$ cat src/rtl/onehot_queue_encoder32_pkg.sv
// Shared constants, state type and helpers for the 32-bit one-hot/request queue encoder.
// Only a 32-bit request vector with 5-bit indices is supported.
package enc_pkg;

    localparam int ENC_WIDTH = 32;
    localparam int ENC_IDX_W = 5;

    typedef enum logic {
        IDLE  = 1'b0,
        DRAIN = 1'b1
    } enc_state_t;

    // True when exactly one bit is set; clearing the lowest set bit must leave zero.
    function automatic logic onehot_count_is_one(input logic [ENC_WIDTH-1:0] v);
        return (v != '0) && ((v & (v - ENC_WIDTH'(1))) == '0);
    endfunction

endpackage

$ cat src/rtl/onehot_queue_encoder32_if.sv
// Request-vector input and serialized index output handshakes of the queue encoder.
// The master side is the environment; the slave side is the encoder.
interface onehot_queue_encoder32_if;
    import enc_pkg::*;

    logic                 req_valid;
    logic                 req_ready;
    logic [ENC_WIDTH-1:0] req_vec;
    logic                 out_valid;
    logic                 out_ready;
    logic [ENC_IDX_W-1:0] out_idx;
    logic                 out_last;
    logic                 busy;

    modport master (
        output req_valid, req_vec, out_ready,
        input  req_ready, out_valid, out_idx, out_last, busy
    );

    modport slave (
        input  req_valid, req_vec, out_ready,
        output req_ready, out_valid, out_idx, out_last, busy
    );

endinterface

$ cat src/rtl/onehot_queue_encoder32_prio_enc32.sv
// Combinational 32-to-5 priority encoder; MSB_FIRST selects whether the highest or lowest set bit wins.
// idx is 0 when vec is all zero; any flags a non-empty vector.
module prio_enc32
    import enc_pkg::*;
#(
    parameter bit MSB_FIRST = 1'b0
) (
    input  logic [ENC_WIDTH-1:0] vec,
    output logic [ENC_IDX_W-1:0] idx,
    output logic                 any
);

    // The last matching assignment in the scan wins, so scan toward the winning end.
    always_comb begin
        idx = '0;
        if (MSB_FIRST) begin
            for (int i = 0; i < ENC_WIDTH; i++) begin
                if (vec[i]) idx = ENC_IDX_W'(i);
            end
        end else begin
            for (int i = ENC_WIDTH - 1; i >= 0; i--) begin
                if (vec[i]) idx = ENC_IDX_W'(i);
            end
        end
    end

    assign any = |vec;

endmodule

$ cat src/rtl/onehot_queue_encoder32.sv
// Latches a 32-bit request vector and drains it as a stream of 5-bit indices, one per cycle,
// in priority order, flagging the final index.
//
//   state | meaning
//   IDLE  | ready for a new vector, nothing pending
//   DRAIN | pending holds unsent bits; out_idx presents the next one
module onehot_queue_encoder32
    import enc_pkg::*;
#(
    parameter int WIDTH     = ENC_WIDTH,
    parameter int IDX_W     = ENC_IDX_W,
    parameter bit MSB_FIRST = 1'b0
) (
    input  logic                     clk,
    input  logic                     rst,
    onehot_queue_encoder32_if.slave  io
);

    enc_state_t       state;
    logic [WIDTH-1:0] pending;
    logic             req_ready_q;
    logic             out_valid_q;
    logic             busy_q;

    logic [IDX_W-1:0] enc_idx;
    logic             enc_any;
    logic             last_bit;

    prio_enc32 #(.MSB_FIRST(MSB_FIRST)) u_prio_enc (
        .vec (pending),
        .idx (enc_idx),
        .any (enc_any)
    );

    assign last_bit = onehot_count_is_one(pending);

    always_ff @(posedge clk) begin
        if (rst) begin
            state       <= IDLE;
            pending     <= '0;
            req_ready_q <= 1'b1;
            out_valid_q <= 1'b0;
            busy_q      <= 1'b0;
        end else begin
            case (state)
                IDLE: begin
                    // An all-zero vector is consumed here without ever leaving IDLE.
                    if (io.req_valid && (io.req_vec != '0)) begin
                        pending     <= io.req_vec;
                        state       <= DRAIN;
                        req_ready_q <= 1'b0;
                        out_valid_q <= 1'b1;
                        busy_q      <= 1'b1;
                    end
                end
                DRAIN: begin
                    if (io.out_ready) begin
                        pending[enc_idx] <= 1'b0;
                        if (last_bit) begin
                            state       <= IDLE;
                            req_ready_q <= 1'b1;
                            out_valid_q <= 1'b0;
                            busy_q      <= 1'b0;
                        end
                    end
                end
                default: begin
                    state       <= IDLE;
                    pending     <= '0;
                    req_ready_q <= 1'b1;
                    out_valid_q <= 1'b0;
                    busy_q      <= 1'b0;
                end
            endcase
        end
    end

    assign io.req_ready = req_ready_q;
    assign io.out_valid = out_valid_q;
    assign io.busy      = busy_q;
    assign io.out_idx   = (out_valid_q && enc_any) ? enc_idx : '0;
    assign io.out_last  = out_valid_q && last_bit;

endmodule

$ cat src/flat_wrapper.sv
// flat-port wrapper written by rule: the top's interface ports become plain ports
module onehot_queue_encoder32_flat import enc_pkg::*;
#(
    parameter int WIDTH     = ENC_WIDTH,
    parameter int IDX_W     = ENC_IDX_W,
    parameter bit MSB_FIRST = 1'b0
)
  (clk, rst, io_req_valid, io_req_vec, io_out_ready, io_req_ready, io_out_valid, io_out_idx, io_out_last, io_busy);
  onehot_queue_encoder32_if io_i ();
  input  logic clk;
  input  logic rst;
  input wire logic [$bits(io_i.req_valid)-1:0] io_req_valid;
  input wire logic [$bits(io_i.req_vec)-1:0] io_req_vec;
  input wire logic [$bits(io_i.out_ready)-1:0] io_out_ready;
  output wire logic [$bits(io_i.req_ready)-1:0] io_req_ready;
  output wire logic [$bits(io_i.out_valid)-1:0] io_out_valid;
  output wire logic [$bits(io_i.out_idx)-1:0] io_out_idx;
  output wire logic [$bits(io_i.out_last)-1:0] io_out_last;
  output wire logic [$bits(io_i.busy)-1:0] io_busy;
  assign io_i.req_valid = io_req_valid;
  assign io_i.req_vec = io_req_vec;
  assign io_i.out_ready = io_out_ready;
  assign io_req_ready = io_i.req_ready;
  assign io_out_valid = io_i.out_valid;
  assign io_out_idx = io_i.out_idx;
  assign io_out_last = io_i.out_last;
  assign io_busy = io_i.busy;
  onehot_queue_encoder32 #(.WIDTH(WIDTH), .IDX_W(IDX_W), .MSB_FIRST(MSB_FIRST)) u_core (.clk(clk), .rst(rst), .io(io_i));
endmodule
$ cat config.mk
export PLATFORM = ihp-sg13g2
export DESIGN_NAME = onehot_queue_encoder32_flat
export DESIGN_NICKNAME = d
export VERILOG_FILES = /design/src/rtl/onehot_queue_encoder32_pkg.sv /design/src/rtl/onehot_queue_encoder32_if.sv /design/src/rtl/onehot_queue_encoder32_prio_enc32.sv /design/src/rtl/onehot_queue_encoder32.sv /design/src/flat_wrapper.sv
export SDC_FILE = /design/constraint.sdc
export NUM_CORES = 1
export LEC_CHECK = 0
export ABC_AREA = 1
export BUFFER_PORTS_ARGS = -buffer_cell sg13g2_buf_2
export CAP_MARGIN = 0
export CORE_MARGIN = 35
export CORE_UTILIZATION = 35
export DETAILED_ROUTE_END_ITERATION = 16
export GPL_TIMING_DRIVEN = 1
export SYNTH_ARGS = -nofsm -noshare
export SYNTH_HDL_FRONTEND = slang
export SYNTH_HIERARCHICAL = 1
export SYNTH_SLANG_ARGS = --single-unit
$ cat constraint.sdc
create_clock -name clk -period 3.1 [get_ports clk]
set_input_delay 0.155 -clock clk [delete_from_list [all_inputs] [get_ports clk]]
set_output_delay 0.155 -clock clk [all_outputs]
set_load 0.05 [all_outputs]
==> results.md, run 1 <==
* Antenna Violating Nets Remaining at 0
* Antenna Cells at 0
* Total track usage at 4.80%
* Critical path peak fanout at 8
* Synth Instances at 443
* Nets at 573
* Die Wd at 191 um
* Post_cts resized at 0
* Starting DRT DRC Count at 162
* Routed length per instance at 23.6 um
* Mean Syn Cell Area at 11.5 um^2
* Clk buf depth at 2
* Pwr/cell area at 198 nW/um^2
* Worst Skew at 0.00696 ns
* Status: complete, no violations
* Metal4 GRT Util at 0.0358%
* Worst Hold Class: input port to register
* CP Capture Type: register
* Tmin final at 2.62 ns
* Total of max-cap violations at 0
* Crit path max-delay cell type: nor3_1
* LEAKAGE at 518 nW
* Starting Density at 36.2%
* Area leader, netlist: dfrbpq_1
* Worst-skew pair later-pin latency at 0.24 ns
* # IOs at 45
* Metal2 Use GR at 11.9%
* Top-area cell type share of the netlist area at 33.6%
* Worst setup margin at 0.480 ns
* Cell Area, Synth at 5110 um^2
* Area Overhead vs Synth at 16.4%
* IR drop worst, VDD at 2.44 mV
* FP Rows at 31
* Max Fclk at 382 MHz
* Final hold vios at 0
* Fillers at 970
* CP Launch Type: register
* Share of layout cells above drive strength 1 at 18.1%
* First drt pass iteration count at 4
* Crit path DAT at 2.73 ns
* Setup_tns at 0 ns
* Top post-synthesis cells by area: dfrbpq_1, nand2_1, nand3_1, o21ai_1, inv_1
* Die ar. at 36400 um^2
* Largest net degree at the start of global routing at 9
* Initial antenna violation count at 0
* Seq/Total Area, Yosys at 33.6%
* Max-slew violations at 0
* Tightest Pin Transition at 0.699 ns
* N_taps at 0
* Crit-path max cell delay at 0.57 ns
* Overflow after GRT at 0
* Top cell by count, worst path: nand2_2
* H-tree depth at 3
* DRC violations left at 0
* Required time worst endpoint at 3.21 ns
* Port Buffers at 44
* Hold buffers post-CTS at 0
* Clk root buf: buf_4
* Global-route wire length before repair at 19.7 mm
* GRT Metal3 Usage at 7.65%
* Cell variety after synth at 28
* Period utilization at 84.5%
* Die height at 191 um
* Max-Slew Margin vs Limit at 72.1%
* Setup-failing EPs final at 0
* Max-fanout violation count at 0
* RSZ-0062 raised after global routing: no
* Post-DR vias/cell at 5.64
* Core ar. at 14100 um^2
* Dpl ws at 0.494 ns
* Vias in the first global route at 3043
* Post-CTS Setup Bufs at 0
* CTS Sinks at 35
* Grt peak-use layer: Metal2
* Synth warn at 5
* Worst-path clk slew at 0.05 ns
* CP Class: register to register
* HPWL after DPL at 10.7 mm
* Cts bufs inserted at 9
* DRT Wirelength at 12.8 mm
* CTS tree: built
* FF+latch count, synth at 35
* Placer Congestion at 0.497
* DR vias at 3048
[cell usage in the layout, fill, tap and decap left out, drive strengths merged]
master	netlist	final
a21oi	26	26
nand4	6	6
inv	80	85
nand3	46	46
or3	1	1
nor4	14	14
o21ai	44	44
and3	1	1
tiehi	1	35
nor3	19	19
dfrbpq	35	35
nand2	108	108
nor2b	7	7
a21o	1	1
nand3b	1	1
buf	8	66
a22oi	1	1
and2	1	1
nand2b	4	4
nor2	39	39
[synth_stat cells]
master	n
nor2b_1	7
nand2_1	79
o21ai_1	44
buf_2	1
and3_1	1
dfrbpq_1	35
inv_2	3
nor3_1	16
nand2_2	29
nor2_2	2
and2_1	1
a22oi_1	1
nor3_2	3
inv_1	70
inv_4	3
nand4_1	6
a21oi_1	25
tiehi	1
nor4_1	14
or3_1	1
a21o_1	1
buf_1	7
nor2_1	37
a21oi_2	1
inv_8	4
nand3_1	46
nand2b_1	4
nand3b_1	1
[state kept, by name (all words and copies together) (netlist names)]
signal,cells
u_core/io.req_ready,1
u_core/state,1
u_core/io.busy,1
u_core/pending,32
[metal layers]
metal	wire length, um	up-vias
Metal1	-	1622
Metal4	486	0
Metal5	0	-
Metal2	6690	1349
Metal3	5580	77
[area by class of cell]
class | instances | area [um^2] | share of cell area [%]
clock buffer | 9 | 131 | 2.20
clock inverter | 5 | 27.2 | 0.458
inverter | 80 | 508 | 8.54
multi-input combinational | 319 | 2820 | 47.4
sequential | 35 | 1710 | 28.8
tie | 35 | 254 | 4.27
timing repair buffer | 57 | 494 | 8.30
[power breakdown]
part	switching, mW	internal [mW]
Clock	0.116	0.111
Sequential	0.0255	0.645
Combinational	0.187	0.0951
Total	0.329	0.851
[critical path, delay by kind of cell (launching register included)]
kind	cells	cell delay (ns)
AND/OR/NAND/NOR	30	1.64
buffers and inverters	1	0.09
AO/OA/AOI/OAI	4	0.44
flip-flops	1	0.25
[final timing paths]
check                                    startpoint                   to  slack, ns  depth (start not counted)
worst min-delay path                            rst   u_core/pending[23]       0.08                          2
worst min register to register  u_core/io.req_ready  u_core/io.req_ready       0.33                          2
worst max-delay path             u_core/pending[31]   u_core/pending[11]       0.48                         35
worst max register to register   u_core/pending[31]   u_core/pending[11]       0.48                         35
[kinds of logic after synthesis]
family,Yosys count,synth area share [%]
buffers and inverters,88,11.1
and+or+nand+nor,247,42.2
AOI/OAI and AO/OA,72,13.0
other,1,0.142
DFF,35,33.6
[stage by stage]
step	power (mW)	instance area, um^2	hold slack (ns)	instances	utilization (%)
6_report	1.18	5950	0.0796	540	42.1
5_1_grt	1.25	5950	0.0471	540	42.1
4_1_cts	1.18	5950	0.0687	540	42.1
3_5_place_dp	0.956	5790	0.325	526	41.0
3_3_place_gp	0.952	5790	0.321	526	41.0
2_1_floorplan	0.872	5360	0.208	477	-
(Power assumes the default switching activity.)
==> run 2: changes to the inputs <==
- clock period: 3.1 -> 2.2 ns (I/O delays scaled with it)
==> results.md, run 2 (synthesis gave the netlist of run 1 again) <==
* Status: finished with violations
* Violated checks: setup timing
* Worst-skew pair later-pin latency at 0.23 ns
* Tmin final at 2.22 ns
* Fillers at 926
* Worst-path clk slew at 0.05 ns
* Largest register FFs at 32
* Worst setup margin at -0.0167 ns
* Buf/Inv on CP at 2
* Port Buffers at 44
* Crit path DAT at 2.11 ns
* Area Overhead vs Synth at 27.6%
* Core ar. at 14100 um^2
* Biggest register: u_core/pending
* Max-slew violations at 0
* FP Rows at 31
* Final hold vios at 0
* Most frequent cells in the layout: inv_1, nand2_1, buf_2
* # IOs at 45
* IR drop worst, VDD at 3.52 mV
* Initial antenna violation count at 0
* CP Capture Type: output pin
* Clk root buf: buf_4
* Required time worst endpoint at 2.09 ns
* Reg-to-reg startpoint: u_core/pending[30]
* Die height at 191 um
* Clk buf depth at 2
* Largest net degree at the start of global routing at 9
* Post-DR vias/cell at 5.79
* Starting Density at 36.2%
* CTS Sinks at 35
* Placer Congestion at 0.491
* Max-fanout violation count at 0
* Vias in the first global route at 3165
* Pwr/cell area at 271 nW/um^2
* Fin Hold WS at 0.0393 ns
* HPWL after DPL at 10.9 mm
* DR vias at 3329
* Total track usage at 4.92%
* Period utilization at 101%
* DRT Wirelength at 13.7 mm
* Tightest Pin Transition at 0.490 ns
* Global-route wire length before repair at 20.4 mm
* Max Fclk at 451 MHz
* Overflow after GRT at 0
* CP Class: register to output pin
* Max-Slew Margin vs Limit at 80.5%
* Worst hold path cell count at 2
* Cts bufs inserted at 9
* DRC violations left at 0
* CP Cell Sequence: nor2_2 > nand4_1 > nor3_2 > buf_1 > nand4_1 > nor3_2 > nand2_1 > nor3_1 > o21ai_1 > nor4_2 > and2_1 > buf_8
* Critical path peak fanout at 4
* Die Wd at 191 um
* Starting DRT DRC Count at 246
* Critical path's top delay family: simple AND/OR/NAND/NOR gates
* Start point of the worst hold path: rst
* Crit path max-delay cell type: nor3_2
* CP Launch Type: register
* LEAKAGE at 497 nW
* Antenna Cells at 0
* Worst Hold Class: input port to register
* Reg2Reg Depth at 37
* CTS tree: built
* Setup-failing EPs final at 1
* Share of layout cells above drive strength 1 at 27.0%
* CP Launch Point: u_core/pending[1]
* Nets at 608
* H-tree depth at 3
* N_taps at 0
* Final core occ at 46.2%
* Total of max-cap violations at 0
* Worst Skew at 0.00785 ns
* Die ar. at 36400 um^2
* Commonest non-fill, non-tap cell in the layout: inv_1
* First drt pass iteration count at 5
* Antenna Violating Nets Remaining at 0
* CP Depth at 12
* Routed length per instance at 23.7 um
* Crit-path max cell delay at 0.20 ns
* RSZ-0062 raised after global routing: yes
run 2: changes by cell type in the layout (fill, tap and decap cells not counted), moves of 4 or more:
cell | previous run | this run
buf_1 | 13 | 35
nand2_1 | 79 | 64
nand2_2 | 29 | 44
a21oi_1 | 25 | 16
a21oi_2 | 1 | 10
dfrbpq_1 | 35 | 27
dfrbpq_2 | 0 | 8
buf_8 | 0 | 7
buf_2 | 44 | 48
nor2_1 | 37 | 33
nor2_2 | 2 | 6
nor3_1 | 16 | 12
nor3_2 | 3 | 7
run 2: layer usage:
metal / track usage, % / vias to the layer above / wire length (um) / part of all wire, %
Metal1: - / 1690 / - / -
Metal2: 12.3 / 1501 / 7070 / 52
Metal3: 7.66 / 136 / 5820 / 43
Metal4: 0.155 / 2 / 746 / 5.5
Metal5: 0 / - / 9 / 0.066
run 2: where the power goes:
group          switching, mW  internal [mW]
sequential            0.0351          0.911
clock                  0.170          0.157
combinational          0.307          0.186
run 2: layout make-up:
cell class,count,area [um^2],share of cell area (%)
Multi-Input combinational cell,319,2980,45.7
Sequential cell,35,1730,26.5
Timing Repair Buffer,92,884,13.6
Inverter,80,515,7.90
Tie cell,35,254,3.90
Clock buffer,9,131,2.00
Clock inverter,5,27.2,0.417
run 2: through the flow:
step | area [um^2] | setup TNS (ns) | setup slack [ns] | power [mW] | cells
floorplan | 5360 | 0 | 0.0987 | 1.23 | 477
global placement | 5900 | 0 | 0.0434 | 1.36 | 541
detailed placement | 5900 | -0.00234 | -0.00234 | 1.36 | 541
CTS | 6170 | 0 | 0.0111 | 1.71 | 565
global route | 6520 | -2.25 | -0.174 | 1.86 | 575
finish | 6520 | -0.0167 | -0.0167 | 1.77 | 575
run 2: timing repair:
| action | 4_1_cts | 5_1_grt |
|---|---|---|
| pin swaps | 3 | 30 |
| resized for setup | 6 | 58 |
| setup endpoints to repair | 3 | 31 |
| hold endpoints to repair | 0 | 0 |
| cloned | 0 | 0 |
| hold buffers | 0 | 0 |
| setup buffers | 10 | 10 |
run 2: path summary, 6_finish.rpt:
| kind | to | slack, ns |
|---|---|---|
| setup / recovery | io_out_last | -0.02 |
| setup reg to reg | u_core/pending[11] | 0 |
| hold / removal | u_core/pending[23] | 0.04 |
| hold reg to reg | u_core/pending[31] | 0.32 |
run 2: worst reg2reg max path, delay by kind of cell, from the launching register on:
| kind | cells | stage delay, ns |
|---|---|---|
| DFF | 1 | 0.20 |
| and+or+nand+nor | 30 | 1.22 |
| AOI/OAI and AO/OA | 4 | 0.35 |
| buffers and inverters | 3 | 0.25 |
